## src/rtl/seg7_pkg.sv

```systemverilog
// Shared definitions for the 8-digit common-anode 7-segment scan controller.
// Holds the inactive pin levels, the digit count, the slot-phase state type,
// the captured-frame record and the hex-to-segment lookup table
// (bit order gfedcba, active-high, i.e. before inversion for the pins).
package seg7_pkg;

  localparam int NUM_DIGITS = 8;

  localparam logic [6:0] SEG_OFF = 7'h7F;
  localparam logic [7:0] AN_OFF  = 8'hFF;

  // Entry n is the active-high gfedcba pattern for hex digit n; the table is
  // written from F down to 0 so that HEX_SEG_TABLE[n] selects digit n.
  localparam logic [15:0][6:0] HEX_SEG_TABLE = {
    7'h71, 7'h79, 7'h5E, 7'h39, 7'h7C, 7'h77, 7'h6F, 7'h7F,
    7'h07, 7'h7D, 7'h6D, 7'h66, 7'h4F, 7'h5B, 7'h06, 7'h3F
  };

  // Each digit slot opens with a blanking guard, then shows the digit.
  typedef enum logic {
    SLOT_BLANK,
    SLOT_SHOW
  } slot_state_t;

  // One complete display image: hex value, decimal points and digit enables.
  typedef struct packed {
    logic [31:0] data;
    logic [7:0]  dp;
    logic [7:0]  en;
  } disp_frame_t;

endpackage

```

## src/rtl/seg7_hex_decode.sv

```systemverilog
// Purely combinational hex nibble to 7-segment decoder.
// Ports:
//   nibble  in  4  hex digit 0..F
//   seg     out 7  segment pattern {g,f,e,d,c,b,a}, active-high
module seg7_hex_decode
  import seg7_pkg::*;
(
  input  logic [3:0] nibble,
  output logic [6:0] seg
);

  // A straight table lookup keeps the glyph definitions in one place (the
  // package), so the decoder and any future users can never disagree.
  assign seg = HEX_SEG_TABLE[nibble];

endmodule

```

## src/rtl/seg7_scan_ctrl.sv

```systemverilog
// Time-multiplexed scan controller for an 8-digit common-anode 7-segment
// display. Each digit owns a slot of REFRESH_DIV clocks; the first
// BLANK_CYCLES of every slot keep all anodes off to suppress ghosting.
// New display contents are staged in a shadow register and only become
// visible at the end of digit 7's slot, so a frame never tears.
// Ports:
//   clk         in  1   system clock
//   rst         in  1   asynchronous reset, active-high
//   data        in  32  hex value, data[4k+3:4k] drives digit k (digit 0 = AN[0])
//   dp_in       in  8   decimal point request per digit, active-high
//   digit_en    in  8   digit enable per digit, active-high
//   load        in  1   strobe capturing data/dp_in/digit_en
//   CA..CG      out 1   segments a..g, active-low
//   DP          out 1   decimal point, active-low
//   AN          out 8   digit selects, active-low
//   frame_done  out 1   one-cycle pulse for the last cycle of digit 7's slot
module seg7_scan_ctrl
  import seg7_pkg::*;
#(
  parameter int REFRESH_DIV  = 100000,
  parameter int BLANK_CYCLES = 16
) (
  input  logic        clk,
  input  logic        rst,
  input  logic [31:0] data,
  input  logic [7:0]  dp_in,
  input  logic [7:0]  digit_en,
  input  logic        load,
  output logic        CA,
  output logic        CB,
  output logic        CC,
  output logic        CD,
  output logic        CE,
  output logic        CF,
  output logic        CG,
  output logic        DP,
  output logic [7:0]  AN,
  output logic        frame_done
);

  localparam int CW = (REFRESH_DIV > 1) ? $clog2(REFRESH_DIV) : 1;
  localparam logic [CW-1:0] CNT_MAX    = CW'(REFRESH_DIV - 1);
  localparam logic [CW-1:0] CNT_BLANK  = CW'(BLANK_CYCLES);
  localparam logic [2:0]    LAST_DIGIT = 3'(NUM_DIGITS - 1);
  localparam slot_state_t   STATE_RST  = (BLANK_CYCLES > 0) ? SLOT_BLANK : SLOT_SHOW;

  logic [CW-1:0] cnt, cnt_next;
  logic [2:0]    idx, idx_next;
  slot_state_t   state, state_next;

  disp_frame_t   shadow, active, load_frame;
  logic          pending;

  logic [7:0]    an_q, an_next;
  logic [6:0]    seg_q, seg_next;
  logic          dp_q, dp_next;
  logic          fd_q, fd_next;

  logic          cnt_wrap;
  logic          boundary;
  logic [3:0]    cur_nibble;
  logic [6:0]    cur_glyph;

  assign load_frame = {data, dp_in, digit_en};
  assign cnt_wrap   = (cnt == CNT_MAX);
  assign boundary   = cnt_wrap && (idx == LAST_DIGIT);
  assign cur_nibble = active.data[{idx, 2'b00} +: 4];

  seg7_hex_decode u_decode (
    .nibble (cur_nibble),
    .seg    (cur_glyph)
  );

  // Scan position and slot phase. The phase register is loaded with the
  // phase belonging to the next counter value, so it always agrees with cnt.
  // Reset drops the scanner back to digit 0, cycle 0 of the blanking guard.
  always_ff @(posedge clk or posedge rst) begin
    if (rst) begin
      cnt   <= '0;
      idx   <= '0;
      state <= STATE_RST;
    end else begin
      cnt   <= cnt_next;
      idx   <= idx_next;
      state <= state_next;
    end
  end

  // Next scan position, next phase, and the pin values for the current
  // position. Pins are computed from the present state and registered, which
  // gives every output exactly one cycle of latency. Segment and DP drive
  // follow the digit even when its anode is disabled; the anode alone decides
  // whether anything lights, and a disabled digit still burns its whole slot
  // so the enabled ones keep a uniform duty cycle.
  always_comb begin
    cnt_next   = cnt_wrap ? '0 : cnt + CW'(1);
    idx_next   = cnt_wrap ? idx + 3'd1 : idx;
    state_next = (cnt_next < CNT_BLANK) ? SLOT_BLANK : SLOT_SHOW;
    an_next    = AN_OFF;
    seg_next   = SEG_OFF;
    dp_next    = 1'b1;
    fd_next    = boundary;
    case (state)
      SLOT_BLANK: begin
      end
      SLOT_SHOW: begin
        if (active.en[idx]) begin
          an_next = ~(8'b1 << idx);
        end
        seg_next = ~cur_glyph;
        dp_next  = ~active.dp[idx];
      end
      default: begin
      end
    endcase
  end

  // Tear-free update path. Every load lands in the shadow register; the
  // displayed image only changes at the frame boundary. A load coinciding
  // with the boundary bypasses the shadow wait and goes live immediately,
  // leaving nothing pending, so it costs no extra frame of delay.
  always_ff @(posedge clk or posedge rst) begin
    if (rst) begin
      shadow  <= '0;
      active  <= '0;
      pending <= 1'b0;
    end else begin
      if (load) begin
        shadow <= load_frame;
      end
      if (boundary) begin
        if (load) begin
          active <= load_frame;
        end else if (pending) begin
          active <= shadow;
        end
        pending <= 1'b0;
      end else if (load) begin
        pending <= 1'b1;
      end
    end
  end

  // Pin registers. The asynchronous reset blanks the display the moment rst
  // rises rather than waiting for the next clock edge.
  always_ff @(posedge clk or posedge rst) begin
    if (rst) begin
      an_q  <= AN_OFF;
      seg_q <= SEG_OFF;
      dp_q  <= 1'b1;
      fd_q  <= 1'b0;
    end else begin
      an_q  <= an_next;
      seg_q <= seg_next;
      dp_q  <= dp_next;
      fd_q  <= fd_next;
    end
  end

  assign {CG, CF, CE, CD, CC, CB, CA} = seg_q;
  assign DP         = dp_q;
  assign AN         = an_q;
  assign frame_done = fd_q;

endmodule

```

## config.mk

```make
export PLATFORM = ihp-sg13g2
export DESIGN_NAME = seg7_scan_ctrl
export DESIGN_NICKNAME = d
export VERILOG_FILES = /design/src/rtl/seg7_pkg.sv /design/src/rtl/seg7_hex_decode.sv /design/src/rtl/seg7_scan_ctrl.sv
export SDC_FILE = /design/constraint.sdc
export NUM_CORES = 1
export LEC_CHECK = 0
export BUFFER_PORTS_ARGS = -buffer_cell sg13g2_buf_2
export CELL_PAD_IN_SITES_DETAIL_PLACEMENT = 1
export CELL_PAD_IN_SITES_GLOBAL_PLACEMENT = 1
export CORE_ASPECT_RATIO = 0.7
export CORE_UTILIZATION = 49
export DETAILED_ROUTE_END_ITERATION = 12
export GPL_TIMING_DRIVEN = 0
export PLACE_DENSITY = 0.85
export SETUP_SLACK_MARGIN = 0.2
export SYNTH_ARGS = -nofsm -noshare
export SYNTH_HDL_FRONTEND = slang
export SYNTH_SLANG_ARGS = --single-unit
export TNS_END_PERCENT = 10
```

## constraint.sdc

```tcl
create_clock -name clk -period 3.7 [get_ports clk]
set_input_delay 0.37 -clock clk [delete_from_list [all_inputs] [get_ports clk]]
set_output_delay 0.37 -clock clk [all_outputs]
set_load 0.02 [all_outputs]
```

# Yosys cells after proc, flatten, opt, wreduce, memory -nomap -nowiden

Memory sizes are Yosys's and may differ from the RTL's.
Cells that the tools add are included.

Output and inout bits: 17
Logic and storage cells: 46
Memory bits (read-only): 112
Bits in writable memories: 0
Flip-flop bits (word level): 135
Memories: 1
Input bits: 51
Bits in latches: 0

Bitwise logic cells: 3
Divide/modulo/power cells: 0
Mux-type cells: 15
Order comparisons: 3
Equality and inequality tests: 2
Reduce and logical (&&, ||, !) cells: 4
Multiply operators: 0
Add/sub/neg operators: 2
Shift-type cells: 2

Memories:

| name            | words | bits a word | rd ports | clocked after Yosys merged registers in | wr ports | RTL line              | RTL |
|---|---|---|---|---|---|---|---|
| (no name shown) | 16    | 7           | 1        | 0                                       | 0        | seg7_hex_decode.sv:14 | `assign seg = HEX_SEG_TABLE[nibble];` |

Operators with widths:

| cell                                                 | count |
|---|---|
| two-way mux 48 bit                                   | 2 |
| variable part select 32 x 6 -> 4 bit                 | 1 |
| adder 17 x 1 -> 17 bit (second input constant)       | 1 |
| == test 17 bit (second input constant)               | 1 |
| < comparator 17 x 5 -> 1 bit (second input constant) | 1 |
| two-way mux 17 bit                                   | 1 |
| two-way mux 8 bit                                    | 2 |
| two-way mux 7 bit                                    | 2 |
| inverter 8 bit                                       | 1 |
| << shifter 1 x 3 -> 8 bit (first input constant)     | 1 |
| inverter 7 bit                                       | 1 |
| binary-select mux 1 bit (select 3 bit)               | 2 |
| two-way mux 1 bit                                    | 6 |
| < comparator 4 x 5 -> 1 bit (second input constant)  | 1 |
| < comparator 3 x 4 -> 1 bit (second input constant)  | 1 |
| nonzero test 2 bit                                   | 2 |
| adder 3 x 1 -> 3 bit (second input constant)         | 1 |
| == test 3 bit (second input constant)                | 1 |
| AND reduction 2 bit                                  | 1 |
| logical AND 1 bit                                    | 1 |
| inverter 1 bit                                       | 1 |

# Logic depth before layout (Yosys ltp)

Gate-level depths: netlist of the first run.

Word-level depth: 5
Mapped depth: 10
Mapped depth without buffers: 6

# Hierarchy

Synthesis of the first run repeated with hierarchy kept, for this count alone.

Cell total of the unflattened synthesis: 423
Area, all modules: 10619.6 sq um

By module, submodules not included:

| module          | area each (sq um) | cells each | instances | sequential area each (sq um) |
|---|---|---|---|---|
| seg7_scan_ctrl  | 10236.8           | 390        | 1         | 6613.5 |
| seg7_hex_decode | 382.8             | 33         | 1         | 0.0 |

# Worst setup path after synthesis of the first run

Ideal clock, no wire load.

Kind: flip-flop to flip-flop
Start point: register cnt[0]
End point: register active[11] (netlist name)
Clock period less this slack: 1581 ps
Arrival: 1463 ps
Stages on the path, launching flop included: 11
Setup time: 118 ps
Buffers on the path: 4
Required time: 3582 ps
Setup slack: 2119 ps
Cells stage by stage: dfrbpq_1 > nand4_1 > buf_4 > or2_1 > nor4_2 > and3_2 > nand2b_2 > buf_4 > buf_16 > buf_16 > mux2_1

Cells in the longest elaborated chain, start to end: 3

RTL lines:

| element                              | RTL line              | RTL |
|---|---|---|
| start: declaration                   | seg7_scan_ctrl.sv:47  | `logic [CW-1:0] cnt, cnt_next;` |
| start signal: assignment             | seg7_scan_ctrl.sv:83  | `cnt <= cnt_next;` |
| == test 17 bit                       | seg7_scan_ctrl.sv:65  | `assign cnt_wrap = (cnt == CNT_MAX);` |
| logical AND 1 bit                    | seg7_scan_ctrl.sv:66  | `assign boundary = cnt_wrap && (idx == LAST_DIGIT);` |
| named net boundary                   | seg7_scan_ctrl.sv:60  | `logic boundary;` |
| AND reduction 2 bit (no source line) | --                    |  |
| end signal: assignment               | seg7_scan_ctrl.sv:133 | `active <= load_frame;` |
| end signal: assignment               | seg7_scan_ctrl.sv:135 | `active <= shadow;` |
| end: declaration                     | seg7_scan_ctrl.sv:51  | `disp_frame_t shadow, active, load_frame;` |

The timed path passes the listed nets, and every way through them passes these cells.
A chain may end at the register's enable or synchronous reset.

# Worst setup path after layout of the first run

Start point: register cnt[0]
End point: register active[12] (netlist name)

Same word-level chain as after synthesis.

==> results of run 1 <==
-- cell type report --
type                            count  area, um^2  share of cell area (%)
Buffer                             24         318                    2.43
Inverter                           26         142                    1.08
Timing Repair Buffer              106         889                    6.81
Multi-Input combinational cell    245        3560                    27.2
Clock inverter                      7        38.1                   0.292
Sequential cell                   135        6610                    50.6
Clock buffer                       49        1500                    11.5
-- critical path, delay by kind of cell, from the launching register on --
family | cells | cell delay (ns)
buf+inv | 7 | 1.14
simple gates | 5 | 0.80
flops | 1 | 0.22
mux | 1 | 0.19
-- worst paths after layout --
| check | start | endpoint | slack (ns) | depth (start not counted) |
|---|---|---|---|---|
| min reg2reg | active[3] | AN[3] | 0.28 | 1 |
| min | data[17] | shadow[33] | 0.21 | 2 |
| min in group asynchronous | rst | active[9] | 0.44 | 3 |
| max reg2reg | cnt[0] | active[12] | 1.23 | 13 |
| max | cnt[0] | active[12] | 1.23 | 13 |
| max in group asynchronous | rst | shadow[26] | 2.49 | 6 |
-- through the flow --
stage / setup slack (ns) / hold slack (ns) / cells / total power [uW] / cell area [um^2]
finish: 1.23 / 0.210 / 592 / 3940 / 13100
floorplan: 0.816 / 0.259 / 430 / 2090 / 10600
global placement: 0.0430 / 0.272 / 496 / 2130 / 11200
global route: 1.06 / 0.166 / 592 / 4040 / 13100
CTS: 1.22 / 0.193 / 592 / 3950 / 13100
detailed placement: 1.31 / 0.275 / 536 / 2130 / 11500
-- cells in the final DEF, fill, tap and decap left out, types with 12 or more instances in the layout --
cell               n
sg13g2_mux2_1    109
sg13g2_inv_1      33
sg13g2_buf_2      66
sg13g2_xnor2_1    14
sg13g2_buf_16     19
sg13g2_buf_1      57
sg13g2_buf_8      33
sg13g2_dfrbpq_1  135
sg13g2_o21ai_1    12
sg13g2_nand2_1    18
sg13g2_nor2_1     22
-- state kept, by name, indices dropped and copies added, names as in the netlist --
name,count
AN,8
DP,1
active,48
cnt,17
frame_done,1
idx,3
pending,1
seg_q,7
shadow,48
state,1
-- logic make-up (layout without fill, tap and decap cells) --
| family | after synthesis | in the layout | synth area share, % |
|---|---|---|---|
| xor+xnor | 18 | 18 | 2.46 |
| flops | 135 | 135 | 62.2 |
| buf+inv | 50 | 212 | 4.32 |
| simple gates | 84 | 84 | 7.42 |
| compound gates | 28 | 28 | 2.83 |
| mux | 115 | 115 | 20.8 |
-- metal layers --
metal   global-route usage (%)  wire (um)  vias up
Metal1                       -          -     1943
Metal2                    21.4      10700     1853
Metal3                    13.4       9190       79
Metal4                   0.153        491        0
Metal5                       0          0        -
-- report_power, final --
group | total (uW) | internal, uW | switching [uW]
registers | 2010 | 2000 | 8.49
clock network | 1830 | 1290 | 544
logic | 100 | 49.0 | 51.1
==> results.yml, run 1 <==
yosys:
  post_synthesis_net_count: 481
  syn_area_um2: 10600
  synth.distinct_cells: 30
  top_ff_cell_synth: "sg13g2_dfrbpq_1"
  synth_cells: 430
  synth_commonest_cells: "sg13g2_dfrbpq_1, sg13g2_mux2_1, sg13g2_inv_1"
  ys_seq_elements: 135
  synth_top_cells_by_area: "sg13g2_dfrbpq_1, sg13g2_mux2_1, sg13g2_mux4_1, sg13g2_xnor2_1, sg13g2_nor2_1"
  synthesis.yosys.warnings: 1
  ys_seq_area_share_pct: 62.2
  synth_top_area_cell: "sg13g2_dfrbpq_1"
  synth.avg_cell_area_um2: 24.7
  synth_largest_type_area_fraction_pct: 62.2
  synth.most_common_cell: "sg13g2_dfrbpq_1"
global_route:
  first_pass_grt_wire_length_um: 31500
  first_global_vias: 4335
  grt_start_max_net_pins: 17
  globalRouteOverflowTotal: 0
  grt.total_usage_pct: 8.47
  number_of_antenna_violations_at_the_first_check_in_global_routing: 0
sta:
  final_min_period_over_clock_period_pct: 66.9
  slew_headroom_pct: 85.6
  hold_viol: 0
  setup_tns_ns: 0
  fanout_violations: 1
  max_freq_mhz: 404
  timing.clock.skew_ns: 0.0126
  grt_setup_unrepaired: "no"
  min_cycle_time_layout_ns: 2.47
  final-setup-viol-count: 0
  tightestPinTransition_ns: 0.361
  slew_violations: 0
clock_network:
  clock_latency_ns: 0.37
  numCtsBuffers: 49
  numClockSinks: 135
  post-cts-setup-buffers: 0
  clk_pin_slew_ns: 0.03
  cts_tree: "built"
  cts_root_buf: "sg13g2_buf_8"
  max-clock-path-buffers: 3
  cts_max_level: 5
  cts_hold_buffers: 0
  cts_repair_resize_count: 0
critical_path:
  cpMostUsedCell: "sg13g2_buf_1"
  path_class: "reg2reg"
  crit_path_end_kind: "flop"
  required_ns: 3.94
  crit_slowest_cell: "sg13g2_buf_1"
  path_cells: "nand4_1 -> buf_4 -> or2_1 -> nor4_2 -> buf_1 -> and3_2 -> nand2b_2 -> buf_4 -> buf_16 -> buf_1 -> buf_16 -> buf_1 -> mux2_1"
  slowest_delay_ns: 0.27
  cp_data_arrival_time_ns: 2.72
  worst-path-max-fanout: 8
  worst_setup_path_start_kind: "flop"
die:
  design.portCount: 68
  floorplan.die_area_um2: 33400
  initial_core_util_pct: 50.0
  core_region_area_um2: 21300
  tap-cell-count: 0
  die_boundary_width_um: 211
  fp.dieH_um: 158
  placement_rows: 32
drt:
  postRouteWirelength_um: 20400
  avgViaCountPerCell: 6.55
  drt_drc_violations_left: 0
  detailroute.via_count: 3875
  wire_per_inst_um: 34.4
  dr.first_iter.drc_count: 175
  drt-pass1-iter-count: 4
  antenna_left: 0
finish:
  nNetsFinal: 638
  drive_above_1_share_pct: 21.3
  fin_util_pct: 61.5
  area_growth_pct: 22.9
  filler_cell_count: 1174
  final_antenna_diode_count: 0
worst_hold_path:
  hold_class: "in2reg"
power:
  peakVddDrop_mv: 8.33
  power.static_leakage_uw: 0.565
  p_per_area_nw_per_um2: 302
outcome:
  status: "finished with violations"
  failed_checks: "fanout limit"
placed_design:
  detailed_place_hpwl_um: 14000
  buffer_ports.inserted: 66
  gpl.final_weighted_congestion: 0.489
run:
  max-cap-violations: 0
(Power assumes the default switching activity.)
==> run 2: changes to the inputs <==
==> constraint.sdc (replaced) <==
create_clock -name clk -period 2.6 [get_ports clk]
set_input_delay 0.26 -clock clk [delete_from_list [all_inputs] [get_ports clk]]
set_output_delay 0.26 -clock clk [all_outputs]
set_load 0.02 [all_outputs]
==> run 2 against run 1 <==
The run still ends with fanout limit unresolved. Sequential power increased by 43%. Worst setup slack got worse by 0.82 ns. Cell area about the same. Sequential cell count unchanged. First-iteration DRC count decreased by 8.6%.
==> results.yml, run 2 (synthesis results as in run 1) <==
clock_network:
  cts_hold_buffers: 0
  clock_latency_ns: 0.37
  max-clock-path-buffers: 3
  numClockSinks: 135
  cts_root_buf: "sg13g2_buf_8"
  numCtsBuffers: 49
  cts_tree: "built"
  clk_pin_slew_ns: 0.03
  cts_max_level: 5
die:
  core_region_area_um2: 21300
  tap-cell-count: 0
  die_boundary_width_um: 211
  fp.dieH_um: 158
  floorplan.die_area_um2: 33400
  design.portCount: 68
  placement_rows: 32
  initial_core_util_pct: 50.0
critical_path:
  worst-path-buf-inv: 7
  rr_worst_depth: 13
  worst_setup_path_start_kind: "flop"
  critical-path-top-delay-family: "buffers and inverters"
  slowest_delay_ns: 0.22
  path_class: "reg2reg"
  cp_data_arrival_time_ns: 2.43
  crit_path_end_kind: "flop"
  critical_path.reg2reg.startpoint: "cnt[0]"
  crit-reg2reg-capture: "active[5]"
  setup.reg_to_reg.worst_slack_ns: 0.41
  worst-path-max-fanout: 8
  crit_slowest_cell: "sg13g2_dfrbpq_1"
  required_ns: 2.84
  path_cells: "nand4_1 -> buf_4 -> or2_1 -> nor4_2 -> buf_2 -> and3_2 -> nand2b_2 -> buf_4 -> buf_16 -> buf_2 -> buf_16 -> buf_1 -> mux2_1"
outcome:
  status: "finished with violations"
  failed_checks: "fanout limit"
power:
  power.static_leakage_uw: 0.563
  p_int_uw: 4750
  seq_power_share_pct: 51.2
  total_power_after_layout_uw: 5590
  p_per_area_nw_per_um2: 428
  power.clock.fraction_pct: 46.2
  switching_share_pct: 15.1
  switching_power_uw: 842
  power.combinational.fraction_pct: 2.5
  peakVddDrop_mv: 6.09
finish:
  filler_cell_count: 1175
  final_antenna_diode_count: 0
  finalInstanceArea_um2: 13100
  most_common_cell_after_layout_fill_and_taps_aside: "sg13g2_dfrbpq_1"
  layout_top_registers: "active: 48 flops, shadow: 48 flops, cnt: 17 flops"
  nNetsFinal: 638
  most-common-layout-cells: "sg13g2_dfrbpq_1, sg13g2_mux2_1, sg13g2_buf_2"
  area_growth_pct: 22.9
  drive_above_1_share_pct: 21.8
drt:
  detailroute.via_count: 3804
  routed-wl-metal3_um: 9200
  wire_per_inst_um: 34.2
  postRouteWirelength_um: 20200
  dr.first_iter.drc_count: 160
  wl_metal4_um: 247
  metal2Wirelength_um: 10800
  antenna_left: 0
  avgViaCountPerCell: 6.43
  drt_drc_violations_left: 0
  drt-pass1-iter-count: 4
placed_design:
  placed_cell_area_um2: 11500
  buffer_ports.inserted: 66
  detailed_place_hpwl_um: 14200
  gpl.final_weighted_congestion: 0.485
sta:
  setup_tns_ns: 0
  final_min_period_over_clock_period_pct: 84.3
  tightestPinTransition_ns: 0.302
  min_cycle_time_layout_ns: 2.19
  fanout_violations: 1
  hold_viol: 0
  final-setup-viol-count: 0
  slew_violations: 0
  grt_setup_unrepaired: "no"
  slew_headroom_pct: 88.0
  max_freq_mhz: 456
  timing.clock.skew_ns: 0.0122
worst_hold_path:
  hold_class: "in2reg"
  min_delay_path_depth: 2
  min-delay-start: "data[29]"
  hold_end: "shadow[45]"
global_route:
  grt_start_max_net_pins: 17
  first_pass_grt_wire_length_um: 31300
  grt.total_usage_pct: 8.45
  first_global_vias: 4248
  globalRouteOverflowTotal: 0
  number_of_antenna_violations_at_the_first_check_in_global_routing: 0
run:
  max-cap-violations: 0
[run 2: what timing repair did]
item / in CTS / in global routing
hold endpoints to repair: 0 / 0
gates cloned: 0 / 0
resized for setup: 1 / 1
setup endpoints to repair: 4 / 7
pin swaps: 0 / 0
setup buffers: 0 / 0
[run 2: worst max-delay path by stage]
stage,start,slack (ns),end,cells past startpoint
floorplan,rst,0.95,AN[0],1
CTS,cnt[0],0.31,active[5],13
finish,cnt[0],0.41,active[5],13
global route,cnt[0],0.26,active[19],13
detailed placement,cnt[0],0.25,active[5],13
global placement,rst,0.50,shadow[30],2
[run 2: area by class of cell]
type,instances,area (um^2),share of cell area (%)
Inverter,26,143,1.10
Sequential cell,135,6610,50.6
Clock inverter,7,38.1,0.292
Buffer,24,318,2.43
Timing Repair Buffer,106,893,6.83
Clock buffer,49,1500,11.5
Multi-Input combinational cell,245,3560,27.2
[run 2: power groups by stage]
stage | combinational, uW | clock, uW | sequential, uW
6_report | 142 | 2590 | 2870
5_1_grt | 159 | 2710 | 2870
4_1_cts | 146 | 2600 | 2870
3_5_place_dp | 141 | 0 | 2890
3_3_place_gp | 126 | 0 | 2890
2_1_floorplan | 82.3 | 0 | 2890
[run 2: layer usage]
layer,part of all wire (%),global-route usage [%],vias to the layer above
Metal5,0,0,-
Metal1,-,-,1938
Metal3,45,13.7,52
Metal4,1.2,0,0
Metal2,53,21.1,1814
[run 2: through the flow]
| stage | hold slack (ns) | worst slack, ns | utilization, % | cells |
|---|---|---|---|---|
| floorplan | 0.259 | 0.953 | - | 430 |
| global placement | 0.270 | 0.496 | 52.9 | 496 |
| detailed placement | 0.274 | 0.247 | 54.2 | 536 |
| CTS | 0.0751 | 0.306 | 61.5 | 592 |
| global route | 0.0654 | 0.257 | 61.5 | 592 |
| finish | 0.100 | 0.409 | 61.5 | 592 |
==> run 3: changes to the inputs <==
--- a/config.mk
+++ b/config.mk
@@ -5,11 +5,12 @@
 export SDC_FILE = /design/constraint.sdc
 export NUM_CORES = 1
 export LEC_CHECK = 0
+export ABC_AREA = 1
 export BUFFER_PORTS_ARGS = -buffer_cell sg13g2_buf_2
 export CELL_PAD_IN_SITES_DETAIL_PLACEMENT = 1
 export CELL_PAD_IN_SITES_GLOBAL_PLACEMENT = 1
 export CORE_ASPECT_RATIO = 0.7
-export CORE_UTILIZATION = 49
+export CORE_UTILIZATION = 46
 export DETAILED_ROUTE_END_ITERATION = 12
 export GPL_TIMING_DRIVEN = 0
 export PLACE_DENSITY = 0.85
==> constraint.sdc (replaced) <==
create_clock -name clk -period 2.16 [get_ports clk]
set_input_delay 0.216 -clock clk [delete_from_list [all_inputs] [get_ports clk]]
set_output_delay 0.216 -clock clk [all_outputs]
set_load 0.02 [all_outputs]
==> run 3 against run 2 <==
The flow still finishes with violations (fanout limit). Sequential power up 20%. Wire length rose by 23%. Register-to-register slack worse by 0.12 ns. Cell count rose by 48%. Total power increased by 21%. Sequential cell count unchanged. Critical path depth is the same. Fmax rose by 17%. Global-route usage rose by 0.87 points. First-iteration DRC count rose by 140%. Critical endpoint is now state. Largest cell class unchanged. Highest routed layer unchanged.
==> results.yml, run 3 <==
worst_hold_path:
  min-delay-start: "dp_in[5]"
  hold_class: "in2reg"
  hold_end: "shadow[13]"
  min_delay_path_depth: 5
critical_path:
  setup.reg_to_reg.worst_slack_ns: 0.29
  required_ns: 2.40
  rr_worst_depth: 13
  path_class: "reg2reg"
  worst-path-max-fanout: 5
  cp_data_arrival_time_ns: 2.12
  crit-reg2reg-capture: "state"
  worst_setup_path_start_kind: "flop"
  critical_path.reg2reg.startpoint: "cnt[0]"
  crit_path_end_kind: "flop"
drt:
  dr.first_iter.drc_count: 385
  drt-pass1-iter-count: 4
  wire_per_inst_um: 28.4
  postRouteWirelength_um: 24800
  avgViaCountPerCell: 5.92
  drt_drc_violations_left: 0
  antenna_left: 0
  detailroute.via_count: 5183
sta:
  fanout_violations: 1
  fin_worst_hold_slack_ns: 0.0986
  tightestPinTransition_ns: 0.311
  slew_headroom_pct: 87.6
  hold_viol: 0
  timing.clock.skew_ns: 0.00829
  finalWorstSetupSlack_ns: 0.285
  setup_tns_ns: 0
  final_min_period_over_clock_period_pct: 86.8
  grt_setup_unrepaired: "yes"
  min_cycle_time_layout_ns: 1.87
  max_freq_mhz: 533
  final-setup-viol-count: 0
  slew_violations: 0
die:
  initial_core_util_pct: 47.8
  fp.dieH_um: 164
  design.portCount: 68
  tap-cell-count: 0
  core_region_area_um2: 22900
  die_boundary_width_um: 220
  floorplan.die_area_um2: 36000
  placement_rows: 33
power:
  power.static_leakage_uw: 0.581
  p_per_area_nw_per_um2: 497
  peakVddDrop_mv: 4.08
yosys:
  post_synthesis_net_count: 745
  multiplexer_share_of_the_synthesized_area_pct: 0
  synth_top_area_cell: "sg13g2_dfrbpq_1"
  top_ff_cell_synth: "sg13g2_dfrbpq_1"
  synth.distinct_cells: 26
  largest_family_of_logic_cells_by_synthesized_area: "simple AND/OR/NAND/NOR gates"
  synth_commonest_cells: "sg13g2_inv_1, sg13g2_nand2_1, sg13g2_dfrbpq_1"
  syn_area_um2: 11000
  synth_compound_gate_area_share_pct: 12.3
  synth_cells: 694
  synth.most_common_cell: "sg13g2_inv_1"
  synth-xor-area-share_pct: 0.794
  synth_top_cells_by_area: "sg13g2_dfrbpq_1, sg13g2_nand2_1, sg13g2_inv_1, sg13g2_a21oi_1, sg13g2_o21ai_1"
  synth.avg_cell_area_um2: 15.8
  synth_largest_type_area_fraction_pct: 60.3
  synthesis.yosys.warnings: 1
  ys_seq_area_share_pct: 60.3
  post_synthesis_share_of_cell_area_spent_on_and_or_nand_and_nor_gates_pct: 16.6
  ys_seq_elements: 135
clock_network:
  clk_pin_slew_ns: 0.03
  clock_latency_ns: 0.37
  numClockSinks: 135
  numCtsBuffers: 49
  cts_root_buf: "sg13g2_buf_8"
  cts_max_level: 5
  cts_tree: "built"
  max-clock-path-buffers: 3
placed_design:
  dpl_worst_slack_ns: 0.0748
  detailed_place_hpwl_um: 17900
  gpl.final_weighted_congestion: 0.495
  buffer_ports.inserted: 66
run:
  max-cap-violations: 0
finish:
  area_growth_pct: 23.8
  layout_top_registers: "active: 48 flops, shadow: 48 flops, cnt: 17 flops"
  most_common_cell_after_layout_fill_and_taps_aside: "sg13g2_inv_1"
  final_antenna_diode_count: 0
  most-common-layout-cells: "sg13g2_inv_1, sg13g2_nand2_1, sg13g2_dfrbpq_1"
  nNetsFinal: 921
  drive_above_1_share_pct: 17.5
global_route:
  globalRouteOverflowTotal: 0
  grt.total_usage_pct: 9.32
  grt_start_max_net_pins: 17
  first_pass_grt_wire_length_um: 38500
  first_global_vias: 5430
  number_of_antenna_violations_at_the_first_check_in_global_routing: 0
outcome:
  status: "finished with violations"
  failed_checks: "fanout limit"
-- run 3: cell count changes in the layout (fill, tap and decap cells not counted), sizes merged, moves of 5 or more --
cell / delta
inv: +128
nand2: +127
mux2: -109
a21oi: +57
o21ai: +43
buf: +26
a22oi: +15
nand3: +15
nor3: +11
nand4: +9
xnor2: -9
and4: -6
mux4: -6
and3: -5
-- run 3: layout make-up --
type | count | area (um^2)
inverters | 154 | 851
clock inverters | 7 | 38.1
plain buffers | 31 | 254
multi-input cells | 374 | 3270
flip-flops and latches | 135 | 6610
repair buffers | 125 | 1050
clock buffers | 49 | 1500
fillers | 1498 | 9360
-- run 3: what timing repair did --
item                       CTS  global route
setup buffers                1             9
gates resized for setup      5             9
hold buffers                 0             0
setup endpoints to repair   33            41
pin swaps                    1             3
-- run 3: cells by family (layout without fill, tap and decap cells) --
group	Yosys count	after routing
flip-flops	135	135
AO/OA/AOI/OAI	141	141
buffers and inverters	185	366
AND/OR/NAND/NOR	227	227
XOR/XNOR	6	6
-- run 3: worst max-delay path: stages (launching register included) --
cell	delay (ns)
sg13g2_dfrbpq_1	0.23
sg13g2_nand2_2	0.09
sg13g2_nor3_2	0.18
sg13g2_buf_1	0.16
sg13g2_nand4_1	0.11
sg13g2_buf_2	0.12
sg13g2_nor3_2	0.17
sg13g2_nand3_1	0.16
sg13g2_nor2_2	0.11
sg13g2_nand4_1	0.17
sg13g2_inv_2	0.07
sg13g2_nor2_1	0.04
sg13g2_nand2b_2	0.11
sg13g2_nand2_1	0.04
-- run 3: routing by layer --
layer	GRT usage [%]	vias up	wire, um
Metal5	0	-	0
Metal4	0.0376	0	647
Metal3	14.1	111	10500
Metal2	24.4	2424	13700
Metal1	-	2648	-
-- run 3: power by group --
group | internal [uW] | switching, uW | total (uW)
Clock | 2200 | 920 | 3120
Combinational | 60.0 | 117 | 178
Sequential | 3430 | 14.7 | 3450
Total | 5690 | 1050 | 6740
-- run 3: how the worst max path moves through the flow --
stage	from	to	depth (start not counted)
2_1_floorplan	rst	AN[0]	1
3_3_place_gp	rst	shadow[40]	2
3_5_place_dp	cnt[0]	active[39]	11
4_1_cts	cnt[0]	active[33]	11
5_1_grt	idx[1]	seg_q[3]	12
6_report	cnt[0]	state	13
-- run 3: through the flow --
| stage | cell area [um^2] | total power [uW] | instances | util (%) |
|---|---|---|---|---|
| 4_1_cts | 13500 | 6760 | 866 | 58.8 |
| 6_report | 13600 | 6740 | 875 | 59.2 |
| 5_1_grt | 13600 | 6930 | 875 | 59.2 |
| 3_3_place_gp | 11600 | 3630 | 760 | 50.4 |
| 2_1_floorplan | 11000 | 3560 | 694 | - |
| 3_5_place_dp | 11900 | 3650 | 809 | 52.0 |
